$ cat src/rtl/frame_peak_tracker_pkg.sv
// Shared constants for the frame peak tracker: FSM state codes and default sizing.
package frame_peak_tracker_pkg;

  localparam logic [0:0] IDLE  = 1'b0;
  localparam logic [0:0] ACCUM = 1'b1;

  localparam int DEFAULT_WIDTH     = 4;
  localparam int DEFAULT_FRAME_LEN = 8;

endpackage

$ cat src/rtl/frame_peak_tracker_max_cmp.sv
// Two-input unsigned maximum; gt flags that b strictly beats a, so ties favour a.
module max_cmp
  import frame_peak_tracker_pkg::*;
#(
  parameter int WIDTH = DEFAULT_WIDTH
) (
  input  logic [WIDTH-1:0] a,
  input  logic [WIDTH-1:0] b,
  output logic [WIDTH-1:0] y,
  output logic             gt
);

  assign gt = (b > a);
  assign y  = gt ? b : a;

endmodule

$ cat src/rtl/frame_peak_tracker.sv
// Tracks the running peak of an unsigned sample stream over fixed-length frames and
// reports each frame's peak value with the index of its first occurrence.
module frame_peak_tracker
  import frame_peak_tracker_pkg::*;
#(
  parameter  int WIDTH     = DEFAULT_WIDTH,
  parameter  int FRAME_LEN = DEFAULT_FRAME_LEN,
  localparam int IDX_W     = $clog2(FRAME_LEN)
) (
  input  logic             clk,
  input  logic             rst,
  input  logic             in_valid,
  input  logic [WIDTH-1:0] in_data,
  input  logic             clear,
  output logic             busy,
  output logic             out_valid,
  output logic [WIDTH-1:0] out_max,
  output logic [IDX_W-1:0] out_idx
);

  localparam logic [IDX_W-1:0] LAST_IDX = IDX_W'(FRAME_LEN - 1);

  logic [0:0]       state_reg, state_next;
  logic [IDX_W-1:0] count_reg, count_next;
  logic [WIDTH-1:0] run_max_reg, run_max_next;
  logic [IDX_W-1:0] run_idx_reg, run_idx_next;
  logic             out_valid_reg, out_valid_next;
  logic [WIDTH-1:0] out_max_reg, out_max_next;
  logic [IDX_W-1:0] out_idx_reg, out_idx_next;

  logic [WIDTH-1:0] cmp_y;
  logic             cmp_gt;

  max_cmp #(.WIDTH(WIDTH)) u_max_cmp (
    .a  (run_max_reg),
    .b  (in_data),
    .y  (cmp_y),
    .gt (cmp_gt)
  );

  always_comb begin
    state_next     = state_reg;
    count_next     = count_reg;
    run_max_next   = run_max_reg;
    run_idx_next   = run_idx_reg;
    out_valid_next = 1'b0;
    out_max_next   = out_max_reg;
    out_idx_next   = out_idx_reg;

    // clear outranks a coincident sample, which is simply dropped
    if (clear) begin
      state_next = IDLE;
      count_next = '0;
    end else if (in_valid) begin
      if (state_reg == IDLE) begin
        run_max_next = in_data;
        run_idx_next = '0;
        count_next   = IDX_W'(1);
        state_next   = ACCUM;
      end else if (count_reg == LAST_IDX) begin
        out_max_next   = cmp_y;
        out_idx_next   = cmp_gt ? count_reg : run_idx_reg;
        out_valid_next = 1'b1;
        count_next     = '0;
        state_next     = IDLE;
      end else begin
        if (cmp_gt) begin
          run_max_next = cmp_y;
          run_idx_next = count_reg;
        end
        count_next = count_reg + 1'b1;
      end
    end
  end

  always_ff @(posedge clk) begin
    if (rst) begin
      state_reg     <= IDLE;
      count_reg     <= '0;
      run_max_reg   <= '0;
      run_idx_reg   <= '0;
      out_valid_reg <= 1'b0;
      out_max_reg   <= '0;
      out_idx_reg   <= '0;
    end else begin
      state_reg     <= state_next;
      count_reg     <= count_next;
      run_max_reg   <= run_max_next;
      run_idx_reg   <= run_idx_next;
      out_valid_reg <= out_valid_next;
      out_max_reg   <= out_max_next;
      out_idx_reg   <= out_idx_next;
    end
  end

  assign busy      = (state_reg == ACCUM);
  assign out_valid = out_valid_reg;
  assign out_max   = out_max_reg;
  assign out_idx   = out_idx_reg;

endmodule

$ cat config.mk
export PLATFORM = ihp-sg13g2
export DESIGN_NAME = frame_peak_tracker
export DESIGN_NICKNAME = d
export VERILOG_FILES = /design/src/rtl/frame_peak_tracker_pkg.sv /design/src/rtl/frame_peak_tracker_max_cmp.sv /design/src/rtl/frame_peak_tracker.sv
export SDC_FILE = /design/constraint.sdc
export NUM_CORES = 1
export LEC_CHECK = 0
export BUFFER_PORTS_ARGS = -buffer_cell sg13g2_buf_4
export CORE_AREA = 20 20 83 86
export DETAILED_ROUTE_END_ITERATION = 7
export DIE_AREA = 0 0 103 106
export GPL_TIMING_DRIVEN = 0
export PLACE_DENSITY = 0.68
export SYNTH_ARGS = -nofsm -noshare
export SYNTH_HDL_FRONTEND = slang
export SYNTH_SLANG_ARGS = --single-unit
$ cat constraint.sdc
create_clock -name clk -period 1.75 [get_ports clk]
set_clock_uncertainty 0.05 [all_clocks]
set_input_delay 0.175 -clock clk [delete_from_list [all_inputs] [get_ports clk]]
set_output_delay 0.175 -clock clk [all_outputs]
set_load 0.02 [all_outputs]
### Word level (Yosys, flattened, before mapping)

Index checks and enable logic that the tools add are counted.
Widths: inputs -> output; s select.

| operators by class | value |
|---|---|
| bitwise logic cells | 3 |
| $lt $le $gt $ge | 1 |
| equal/unequal tests | 3 |
| add/subtract/negate cells | 1 |
| multiplexer cells | 12 |
| reduce and logical (&&, ||, !) cells | 5 |

Operator list:

| kind | count |
|---|---|
| $mux 4 | 4 |
| $mux 3 | 5 |
| $reduce_and 4->1 | 2 |
| $gt 4x4->1 | 1 |
| $reduce_or 4->1 | 1 |
| $add 3x1->3 const B | 1 |
| $eq 3x3->1 const B | 1 |
| $mux 1 | 3 |
| $not 1->1 | 3 |
| $reduce_and 3->1 | 1 |
| $ne 2x1->1 const B | 1 |
| $ne 2x2->1 const B | 1 |
| $reduce_or 2->1 | 1 |

| storage, ports and cells | value |
|---|---|
| flip-flop bits (word level) | 19 |
| output and inout port bits | 9 |
| input port bits | 8 |
| word-level logic and storage cells | 32 |

### Depth between registers and ports, before layout

Gate-level depths: netlist of run 1.

| depth | value |
|---|---|
| depth after elaboration | 5 |
| depth in mapped cells | 7 |
| gate-level depth less buffers | 6 |

### Hierarchy

From an unflattened synthesis of run 1, not the netlist that was laid out.

| second synthesis, totals | value |
|---|---|
| cells, all modules | 144 |
| area, all modules | 2121.0 um^2 |

By module, submodules not included:

| module | cells each | area each (um^2) | sequential area each (um^2) | times used |
|---|---|---|---|---|
| frame_peak_tracker | 110 | 1801.7 | 930.8 | 1 |
| max_cmp | 34 | 319.3 | 0.0 | 1 |

### Worst setup path after synthesis of run 1

No wires, ideal clock.

| timing | value |
|---|---|
| path type | reg-to-reg |
| start | register state_reg, in the netlist busy |
| end | register run_max_reg[0] |
| path slack | 572 ps |
| path buffers | 1 |
| stages on the path, launching flop included | 8 |
| setup time | 117 ps |
| period minus slack after synthesis | 1178 ps |
| arrival time | 1011 ps |
| required time | 1583 ps |
| cell sequence | dfrbpq_1 buf_8 nand4_1 nand2_1 a21oi_1 o21ai_1 mux2_2 and2_1 |

| between the ends | value |
|---|---|
| cells in the longest elaborated chain, start to end | 2 |
| elaborated cells between the ends (all ways) | 4 |
| classes of those cells | 2 x eq/ne; 1 x mux; 1 x reduce/logical |

RTL lines:

| what | RTL line | text |
|---|---|---|
| start, declared | frame_peak_tracker.sv:23 | `logic [0:0] state_reg, state_next;` |
| start signal, assigned | frame_peak_tracker.sv:86 | `state_reg <= state_next;` |
| $ne 2x1->1 (no source line) or $ne 2x2->1 (tied branches) | - |  |
| $reduce_and 4->1 (no source line) | - |  |
| end signal, assigned | frame_peak_tracker.sv:88 | `run_max_reg <= run_max_next;` |
| end, declared | frame_peak_tracker.sv:25 | `logic [WIDTH-1:0] run_max_reg, run_max_next;` |

Several ways; a longest one is shown, not always the timed one.
A chain may end at the register's enable or synchronous reset.

### Worst setup path in the final report of run 1

| timing | value |
|---|---|
| start | register state_reg, in the netlist busy |
| end | register run_idx_reg[1] |

| between the ends | value |
|---|---|
| cells in the longest elaborated chain, start to end | 2 |
| elaborated cells between the ends (all ways) | 3 |
| classes of those cells | 1 x eq/ne; 1 x mux; 1 x reduce/logical |

RTL lines:

| what | RTL line | text |
|---|---|---|
| $ne 2x2->1 (no source line) | - |  |
| $reduce_and 3->1 (no source line) | - |  |
| end signal, assigned | frame_peak_tracker.sv:89 | `run_idx_reg <= run_idx_next;` |
| end, declared | frame_peak_tracker.sv:26 | `logic [IDX_W-1:0] run_idx_reg, run_idx_next;` |

Several ways; a longest one is shown, not always the timed one.

==> results of run 1 <==
-- Yosys cell counts --
library cell	number	area share [%]
a22oi_1	1	0.58
a21oi_1	13	6.3
and2_1	4	1.9
nor2b_1	3	1.5
dfrbpq_1	19	50
nor3_1	9	4.4
buf_1	1	0.39
nor4_1	1	0.58
or4_2	1	0.87
xor2_1	4	3.1
nand3_1	5	2.4
mux2_2	3	3.2
nand2b_1	4	1.9
nand4_1	1	0.58
nand2_1	6	2.3
mux2_1	2	1.9
a21o_1	1	0.68
tiehi	1	0.39
buf_8	1	1.3
nor4_2	1	1.2
nor2_1	14	5.4
o21ai_1	11	5.3
inv_1	10	2.9
or2_1	2	0.97
-- worst max-delay path, delay by kind of cell (launching register included) --
family | cells | cell delay, ns
flops | 1 | 0.22
simple gates | 3 | 0.52
buf+inv | 2 | 0.23
compound gates | 3 | 0.34
-- cell type report --
cell class | count | area share (%)
repair buffers | 17 | 10.5
tie cells | 19 | 6.02
clock buffers | 5 | 1.98
flip-flops and latches | 19 | 40.6
inverters | 10 | 2.38
clock inverters | 1 | 0.238
multi-input cells | 86 | 36.9
plain buffers | 2 | 1.35
-- where the power goes --
part | switching, mW | internal (mW)
Clock | 0.0937 | 0.0586
Sequential | 0.00497 | 0.591
Combinational | 0.0361 | 0.0333
Total | 0.135 | 0.683
-- cell families after synthesis --
group                     Yosys count
buffers and inverters              12
xor gates and xnor gates            4
other                               1
muxes                               5
DFF                                19
and+or+nand+nor                    51
AOI/OAI and AO/OA                  26
-- worst max path at each step --
| stage | from | endpoint | slack (ns) | depth (start not counted) |
|---|---|---|---|---|
| after global placement | in_data[2] | run_max_reg[0] | 0.44 | 6 |
| after detailed placement | busy | run_idx_reg[1] | 0.30 | 8 |
| after floorplan | busy | run_max_reg[0] | 0.57 | 7 |
| after CTS | busy | run_idx_reg[1] | 0.27 | 8 |
| after global routing | busy | run_idx_reg[1] | 0.11 | 8 |
| final | busy | run_idx_reg[1] | 0.25 | 8 |
-- through the flow --
stage / total power [mW] / area [um^2] / instances
detailed placement: 0.675 / 2240 / 153
global route: 0.848 / 2290 / 159
CTS: 0.824 / 2290 / 159
global placement: 0.673 / 2230 / 152
finish: 0.818 / 2290 / 159
floorplan: 0.651 / 2000 / 136
-- routing by layer --
| metal | wire length, um | share of wire, % | GRT usage, % |
|---|---|---|---|
| Metal2 | 1770 | 56 | 13.2 |
| Metal3 | 1250 | 40 | 6.16 |
| Metal4 | 119 | 3.8 | 0 |
| Metal5 | 0 | 0 | 0 |
-- cells in the final DEF, fill, tap and decap left out, types with 2 or more instances in the layout --
master / count
mux2_1: 2
nor2b_1: 3
dfrbpq_1: 19
and2_1: 4
buf_4: 16
a21oi_1: 13
nor3_1: 9
buf_2: 5
nand2_1: 6
o21ai_1: 11
nor2_1: 14
nand2b_1: 4
or2_1: 2
buf_1: 2
nand3_1: 5
xor2_1: 4
mux2_2: 3
tiehi: 19
inv_1: 11
==> key figures, run 1 <==
Clock tree
  – Post-CTS sizing: 0
  – # H-tree levels: 2
  – Sinks on Clock Net: 19
  – CTS clk-pin slew, worst paths: around 0.060 ns
  – CTS tree: built
  – Clock tree root buffer cell: buf_2
  – CTS Hold Bufs: 0
  – Clk Latency, worst-skew pair: 0.19 ns
  – Post-CTS Repair Setup Buffers: 0
  – CTS buffer count: 5
  – Clk buf depth: 2

Worst setup path
  – Reg-to-Reg Start: busy
  – Worst Setup End Kind: flip-flop
  – R2R depth: 8
  – Worst-path fanout max: 8
  – Crit-path cells: buf_8 -> buf_1 -> nand4_1 -> nand2_1 -> a21oi_1 -> o21ai_1 -> nand2_1 -> o21ai_1
  – Slowest cell delay on critical path: 0.25 ns
  – Critical path class: reg2reg
  – CP Launch Type: flip-flop
  – Critical Path RT: around 1.8 ns
  – CP max stage cell: nand4_1
  – Reg2reg setup slack: 0.25 ns
  – Reg2reg end: run_idx_reg[1]
  – Arrival time at the worst endpoint: 1.50 ns

Floorplan
  – Initial Util: approximately 50%
  – Standard-cell rows: 16
  – Die area: approximately 0.011 mm^2
  – IO Pins: 17
  – Height of the die: 106 um
  – N_taps: 0
  – DIE WIDTH: 103 um
  – Core ar.: 0.00377 mm^2

STA
  – Post-layout min period: 1.50 ns
  – Worst hold slack: roughly 0.088 ns
  – Setup violators final: 0
  – Fmax: 665 MHz
  – Hold Vio Cnt, Final: 0
  – Worst slew pin tran: between 0.3 and 0.4 ns
  – Max-fanout violation count: 0
  – Final worst-path cycle share: between 80% and 90%
  – Worst relative slew slack: around 86%
  – Setup TNS: 0 ns
  – Final slew viol count: 0
  – Final worst slack: 0.245 ns
  – RSZ-0062 raised after global routing: false

Placed design
  – RD Place Congestion: 0.468
  – Setup WS pre-CTS: 0.297 ns
  – Port Buffers: 16
  – Post-DP HPWL: roughly 2.5 mm

Cells and area
  – Fillers: 203
  – Area of the multi-input gates: 846 um^2
  – Synthesis-to-finish area growth: 22.5%
  – Share of cells above drive strength 1: between 10% and 20%
  – Final core utilization: 60.7%
  – Sequential cell area: 931 um^2
  – Ant. Diodes: 0
  – NumNets Final: ~170

Synth
  – Largest family of logic cells by synthesized area: simple AND/OR/NAND/NOR gates
  – Synth Warn #: 1
  – Simple-Gate Fraction of Synth Area: 24.1%
  – Xor-xnor portion of the synthesized cell area: 3.11%
  – Synth cell types: 24
  – Post-synthesis compound-gate area fraction: 12.9%
  – Synthesis-stage register bit count: 19
  – Mapped Cells: ~120
  – Synthesized area per cell: 15.8 um^2
  – Post-synthesis sequential area ratio: 49.8%
  – Mapped Area: 0.00187 mm^2
  – Multiplexer area fraction after synthesis: 5.15%

GRT
  – Largest net degree at the start of global routing: 9
  – Vias in the first global route: between 800 and 900
  – Initial antenna violation count: 0
  – Tot GR Track Use: roughly 4.6%
  – First-pass GRT wire length: 5.36 mm
  – Overall overflow remaining after global route: 0

Power
  – Peak supply drop: 0.00367 V
  – Leakage: 104 nW
  – Pwr dens: 357 mW/mm^2

Route
  – DRT Wirelength: 3.13 mm
  – Routed len/inst: 19.7 um
  – Post-route ant nets: 0
  – Routed vias: between 800 and 900
  – Vias/cell: 5.59
  – Residual DRC: 0
  – Drt initial violations: 54
  – TritonRoute pass-1 iters: 4

Min path
  – Tightest Hold Check Type: in2reg
  – Hold path start: rst
  – Hold path cells: 2
  – Hold EP: run_max_reg[1]

Status
  – Status: finished, final reports clean

Job
  – Max-cap violations: 0
(Power assumes the default switching activity.)
==> run 2, diff against run 1 <==
==> constraint.sdc (replaced) <==
create_clock -name clk -period 1.75 [get_ports clk]
set_clock_uncertainty 0.05 [all_clocks]
set_input_delay 0.0875 -clock clk [delete_from_list [all_inputs] [get_ports clk]]
set_output_delay 0.0875 -clock clk [all_outputs]
set_load 0.02 [all_outputs]
==> run 2 against run 1 <==
  * Cell count increased by 0.63%
  * Clock power barely moved
  * Setup slack improved by 0.018 ns
  * Critical path depth did not move
  * Worst hold slack worse by 0.049 ns
  * Sequential share of layout area decreased by 0.29 points
  * Via count up 1.5%
  * Routed wire length up 0.29%
  * Register-to-register slack better by 0.02 ns
  * Cell area grew 0.71%
  * Critical endpoint unchanged
  * Largest power group unchanged
  * Highest routed layer unchanged
==> key figures, run 2 (synthesis gave the netlist of run 1 again) <==
Clock tree
  – Post-CTS sizing: 0 (unchanged)
  – Clk Latency, worst-skew pair: 0.19 ns (about the same)
  – CTS buffer count: 5 (unchanged)
  – Clk buf depth: 2 (unchanged)
  – Clock tree root buffer cell: buf_2
  – CTS Hold Bufs: 1 (+1)
  – # H-tree levels: 2 (unchanged)
  – CTS tree: built
  – Sinks on Clock Net: 19 (unchanged)
  – Post-CTS Repair Setup Buffers: 0 (unchanged)
  – CTS clk-pin slew, worst paths: 0.06 ns (about the same)

Worst setup path
  – R2R depth: 8 (unchanged)
  – Delay-heaviest family, CP: simple AND/OR/NAND/NOR gates
  – Slowest cell delay on critical path: 0.24 ns (about the same)
  – Reg2reg setup slack: 0.26 ns (+0.02 ns)
  – CP Launch Type: flip-flop
  – Critical Path RT: 1.75 ns (about the same)
  – Worst Setup End Kind: flip-flop
  – Worst-path fanout max: 8 (unchanged)
  – Crit-path cells: buf_8 -> buf_1 -> nand4_1 -> nand2_1 -> a21oi_1 -> o21ai_1 -> nand2_1 -> o21ai_1
  – CP max stage cell: nand4_1
  – Buf+Inv Stages, Crit Path: 2 (unchanged)
  – Arrival time at the worst endpoint: 1.49 ns (about the same)
  – Critical path class: reg2reg
  – CP Depth: 8 (unchanged)

Route
  – Routed vias: 902 (+1.5%)
  – DRT Wirelength: 3.14 mm (+0.29%)
  – Vias/cell: 5.64 (+0.83%)
  – TritonRoute pass-1 iters: 4 (unchanged)
  – Post-route ant nets: 0 (unchanged)
  – Residual DRC: 0 (unchanged)
  – WL Metal2: 1.75 mm (-1.1%)
  – Metal3 wire len: 1.26 mm (+1.3%)
  – Metal4 Routed Length: 131 um (+10%)
  – Routed len/inst: 19.6 um (-0.34%)
  – Drt initial violations: 62 (+15%)

Cells and area
  – Share of cells above drive strength 1: 16.9% (-0.11 points)
  – Area of the multi-input gates: 846 um^2 (unchanged)
  – NumNets Final: 169 (+0.60%)
  – Cell area after layout: 0.00231 mm^2 (+0.71%)
  – Fillers: 200 (-1.5%)
  – Synthesis-to-finish area growth: 23.4%
  – Sequential cell area: 931 um^2 (unchanged)
  – Finished Layout Cells: 160 (+0.63%)
  – Final core utilization: 61.1% (+0.43 points)
  – Ant. Diodes: 0 (unchanged)
  – Most frequent cells in the layout: dfrbpq_1, tiehi, buf_4

Placed design
  – Post-DP HPWL: 2.48 mm (unchanged)
  – Post-DP Area: 0.00224 mm^2 (unchanged)
  – Setup WS pre-CTS: 0.297 ns (unchanged)
  – RD Place Congestion: 0.468 (unchanged)
  – Cells after DPL: 153 (unchanged)
  – Port Buffers: 16 (unchanged)

Job
  – Max-cap violations: 0 (unchanged)

STA
  – Final worst-path cycle share: 84.9% (-1.0 points)
  – Worst slew pin tran: 0.350 ns (-0.00263 ns)
  – Fmax: 673 MHz (+1.2%)
  – Final worst slack: 0.264 ns (+0.0183 ns)
  – Worst hold slack: 0.0397 ns (-0.0487 ns)
  – Post-layout min period: 1.49 ns (-0.0183 ns)
  – Worst relative slew slack: 86.0% (+0.10 points)
  – Hold Vio Cnt, Final: 0 (unchanged)
  – RSZ-0062 raised after global routing: false
  – Setup TNS: 0 ns (unchanged)
  – Max-fanout violation count: 0 (unchanged)
  – Setup violators final: 0 (unchanged)
  – Final slew viol count: 0 (unchanged)

Floorplan
  – Standard-cell rows: 16 (unchanged)
  – Die area: 0.0109 mm^2 (unchanged)
  – DIE WIDTH: 103 um (unchanged)
  – Initial Util: 49.5% (unchanged)
  – Height of the die: 106 um (unchanged)
  – N_taps: 0 (unchanged)
  – Core ar.: 0.00377 mm^2 (unchanged)
  – IO Pins: 17 (unchanged)

GRT
  – Tot GR Track Use: 4.59% (+0.0096 points)
  – Vias in the first global route: 892 (+0.45%)
  – Overall overflow remaining after global route: 0 (unchanged)
  – First-pass GRT wire length: 5.37 mm (+0.13%)
  – Largest net degree at the start of global routing: 9 (unchanged)
  – Initial antenna violation count: 0 (unchanged)

Status
  – Status: finished, final reports clean

Power
  – Psw: 0.137 mW (+1.4%)
  – Sw Ratio: 16.6% (+0.17 points)
  – Internal power component: 0.684 mW (+0.17%)
  – Clock Power Share: 18.8% (+0.2 points)
  – Leakage: 103 nW (-0.38%)
  – Final Power: 0.821 mW (+0.37%)
  – Gate power share: 8.6% (about the same)
  – Peak supply drop: 0.00367 V (about the same)
  – Sequential share of power: 72.6% (-0.3 points)
  – Pwr dens: 356 mW/mm^2 (-0.34%)

Min path
  – Hold path cells: 3 (+1)
  – Tightest Hold Check Type: in2reg
==> run 2: cell types whose count changed in the layout (fill, tap and decap cells not counted) <==
cell | before | now
dlygate4sd3_1 | 0 | 1
==> run 2: worst paths after layout <==
check | start | end
worst max-delay path | busy | run_idx_reg[1]
worst min-delay path | in_valid | busy
worst max register to register | busy | run_idx_reg[1]
worst min register to register | run_idx_reg[0] | out_idx[0]
==> run 2: final cells by class <==
type	instances	area share [%]
repair buffers	18	11.1
multi-input cells	86	36.7
plain buffers	2	1.34
clock buffers	5	1.97
tie cells	19	5.98
flip-flops and latches	19	40.4
inverters	10	2.36
clock inverters	1	0.236
==> run 2: worst reg2reg max path, stage by stage, from the launching register on <==
cell,delay (ns)
dfrbpq_1,0.22
buf_8,0.08
buf_1,0.15
nand4_1,0.24
nand2_1,0.07
a21oi_1,0.04
o21ai_1,0.16
nand2_1,0.19
o21ai_1,0.14
==> run 2: power groups by stage <==
stage / clock (mW) / sequential, mW / combinational [mW]
6_report: 0.154 / 0.596 / 0.0706
5_1_grt: 0.176 / 0.595 / 0.0786
4_1_cts: 0.159 / 0.596 / 0.0701
3_5_place_dp: 0 / 0.606 / 0.0685
3_3_place_gp: 0 / 0.606 / 0.0668
2_1_floorplan: 0 / 0.606 / 0.0458
==> run 2: metal layers <==
layer	vias to the layer above	track usage, %	share of wire (%)
Metal1	482	-	-
Metal2	386	13.2	56
Metal3	34	6.19	40
Metal4	0	0	4.2
Metal5	-	0	0
==> run 3, diff against run 2 <==
- PLACE_DENSITY: 0.68 -> 0.71
- clock period: 1.75 -> 1.3 ns (I/O delays scaled with it)
==> run 3 against run 2 <==
  * Critical path depth is 1 lower
  * Global-route usage about the same
  * Setup slack got worse by 0.21 ns
  * First-iteration DRC count rose by 3.2%
  * Non-clock buffer count is 11 higher
  * Sequential share of layout area shrank 2.0 points
  * Worst hold slack lost 0.013 ns
  * Sequential power rose by 35%
  * Routed wire length up 8.0%
  * Cell count increased by 6.9%
  * Register-to-register slack got worse by 0.21 ns
  * Critical path type unchanged
  * Largest cell class unchanged
==> key figures, run 3 (synthesis gave the netlist of run 1 again) <==
Status
  – Status: finished, final reports clean

Route
  – Post-route ant nets: 0 (unchanged)
  – WL Metal2: 2.01 mm (+15%)
  – Metal3 wire len: 1.25 mm (-0.79%)
  – Metal4 Routed Length: 129 um (-1.5%)
  – TritonRoute pass-1 iters: 4 (unchanged)
  – Routed len/inst: 19.8 um (+1.0%)
  – Routed vias: 917 (+1.7%)
  – DRT Wirelength: 3.39 mm (+8.0%)
  – Residual DRC: 0 (unchanged)
  – Highest metal used: Metal4
  – Vias/cell: 5.36 (-4.9%)
  – Drt initial violations: 64 (+3.2%)

GRT
  – Initial antenna violation count: 0 (unchanged)
  – Tot GR Track Use: 4.55% (-0.039 points)
  – Vias in the first global route: 868 (-2.7%)
  – Overall overflow remaining after global route: 0 (unchanged)
  – First-pass GRT wire length: 5.35 mm (-0.41%)
  – Largest net degree at the start of global routing: 9 (unchanged)

Floorplan
  – N_taps: 0 (unchanged)
  – Standard-cell rows: 16 (unchanged)
  – Initial Util: 49.5% (unchanged)
  – IO Pins: 17 (unchanged)
  – DIE WIDTH: 103 um (unchanged)
  – Height of the die: 106 um (unchanged)
  – Die area: 0.0109 mm^2 (unchanged)
  – Core ar.: 0.00377 mm^2 (unchanged)

Worst setup path
  – Crit-path cells: xor2_1 -> nor4_2 -> a21oi_1 -> o21ai_1 -> buf_2 -> mux2_2 -> and2_1
  – Buf+Inv Stages, Crit Path: 1 (-1)
  – CP max stage cell: dfrbpq_2
  – Slowest cell delay on critical path: 0.21 ns (-0.03 ns)
  – Arrival time at the worst endpoint: 1.27 ns (-0.22 ns)
  – Critical path class: reg2reg
  – Critical Path RT: 1.33 ns (-0.42 ns)
  – Worst-path fanout max: 4 (-4)
  – CP Launch Type: flip-flop
  – Worst Setup End Kind: flip-flop
  – Delay-heaviest family, CP: simple AND/OR/NAND/NOR gates

Placed design
  – Post-DP Area: 0.00224 mm^2 (unchanged)
  – Post-DP HPWL: 2.45 mm (-0.96%)
  – RD Place Congestion: 0.465 (-0.56%)
  – Cells after DPL: 153 (unchanged)
  – Port Buffers: 16 (unchanged)

Clock tree
  – Clk buf depth: 2 (unchanged)
  – Clock tree root buffer cell: buf_2
  – CTS clk-pin slew, worst paths: 0.07 ns (about the same)
  – Sinks on Clock Net: 19 (unchanged)
  – CTS buffer count: 5 (unchanged)
  – CTS tree: built
  – Clk Latency, worst-skew pair: 0.20 ns (about the same)
  – # H-tree levels: 2 (unchanged)

STA
  – Final slew viol count: 0 (unchanged)
  – Final worst-path cycle share: 95.9% (+11 points)
  – Worst relative slew slack: 92.5% (+6.5 points)
  – Max-fanout violation count: 0 (unchanged)
  – Worst slew pin tran: 0.187 ns (-0.163 ns)
  – Worst hold slack: 0.0271 ns (-0.0126 ns)
  – Setup violators final: 0 (unchanged)
  – Post-layout min period: 1.25 ns (-0.239 ns)
  – Fmax: 802 MHz (+19%)
  – Setup TNS: 0 ns (unchanged)
  – Hold Vio Cnt, Final: 0 (unchanged)

Power
  – Leakage: 96.0 nW (-7.0%)
  – Clock Power Share: 18.7% (about the same)
  – Psw: 0.191 mW (+40%)
  – Gate power share: 9.6% (+1.0 points)
  – Sequential share of power: 71.7% (-0.9 points)
  – Sw Ratio: 17.1% (+0.44 points)
  – Final Power: 1.12 mW (+36%)
  – Pwr dens: 459 mW/mm^2 (+29%)
  – Peak supply drop: 0.00452 V (+23%)
  – Internal power component: 0.928 mW (+36%)

Cells and area
  – Most frequent cells in the layout: tiehi, dfrbpq_1, buf_4
  – Ant. Diodes: 0 (unchanged)
  – Finished Layout Cells: 171 (+6.9%)
  – Share of cells above drive strength 1: 23.4% (+6.5 points)
  – Cell area after layout: 0.00244 mm^2 (+5.9%)
  – Synthesis-to-finish area growth: 30.7%
  – NumNets Final: 180 (+6.5%)
  – Commonest non-fill, non-tap cell in the layout: tiehi

Job
  – Max-cap violations: 0 (unchanged)

Min path
  – Tightest Hold Check Type: in2reg
[run 3: changes by cell type in the layout (fill, tap and decap cells not counted), moves of 2 or more]
cell	delta
dfrbpq_2	+3
buf_1	+7
buf_2	+3
nor2_2	+2
dfrbpq_1	-3
nor2_1	-2
[run 3: layout make-up]
cell class                      instances  area [um^2]
Inverter                               10         54.4
Clock buffer                            5         45.4
Sequential cell                        19          936
Clock inverter                          1         5.44
Multi-Input combinational cell         86          875
Fill cell                             199         1330
Tie cell                               19          138
Buffer                                  2         30.8
Timing Repair Buffer                   29          357
[run 3: repair_timing]
action / CTS / global route
pin swaps: 2 / 3
setup buffers: 8 / 3
gates resized for setup: 1 / 12
setup endpoints to repair: 12 / 14
hold endpoints to repair: 4 / 0
hold buffers: 1 / 0
[run 3: worst paths after layout]
check	startpoint	end	slack (ns)	cells after the start
max reg2reg	run_max_reg[3]	run_max_reg[0]	0.05	7
min	in_valid	busy	0.03	3
min reg2reg	run_idx_reg[1]	out_idx[1]	0.25	2
max	run_max_reg[3]	run_max_reg[0]	0.05	7
[run 3: tightest hold or removal path, delay by kind of cell]
kind | cells | cell delay, ns
buffers and inverters | 1 | 0.08
AND/OR/NAND/NOR | 2 | 0.11
[run 3: through the flow]
step	worst slack, ns	utilization (%)
2_1_floorplan	0.122	-
3_3_place_gp	0.00648	59.1
3_5_place_dp	-0.117	59.3
4_1_cts	0.0122	62.8
5_1_grt	-0.0119	64.7
6_report	0.0530	64.7
[run 3: power groups by stage]
stage	Sequential (mW)	Combinational, mW	Clock (mW)
global placement	0.816	0.0897	0
finish	0.803	0.108	0.209
detailed placement	0.816	0.0919	0
CTS	0.801	0.0971	0.218
global route	0.802	0.118	0.239
floorplan	0.815	0.0616	0
[run 3: per-layer routing]
layer | up-vias | track usage (%)
Metal5 | - | 0
Metal4 | 0 | 0.0460
Metal3 | 24 | 6.19
Metal2 | 391 | 13.0
Metal1 | 502 | -
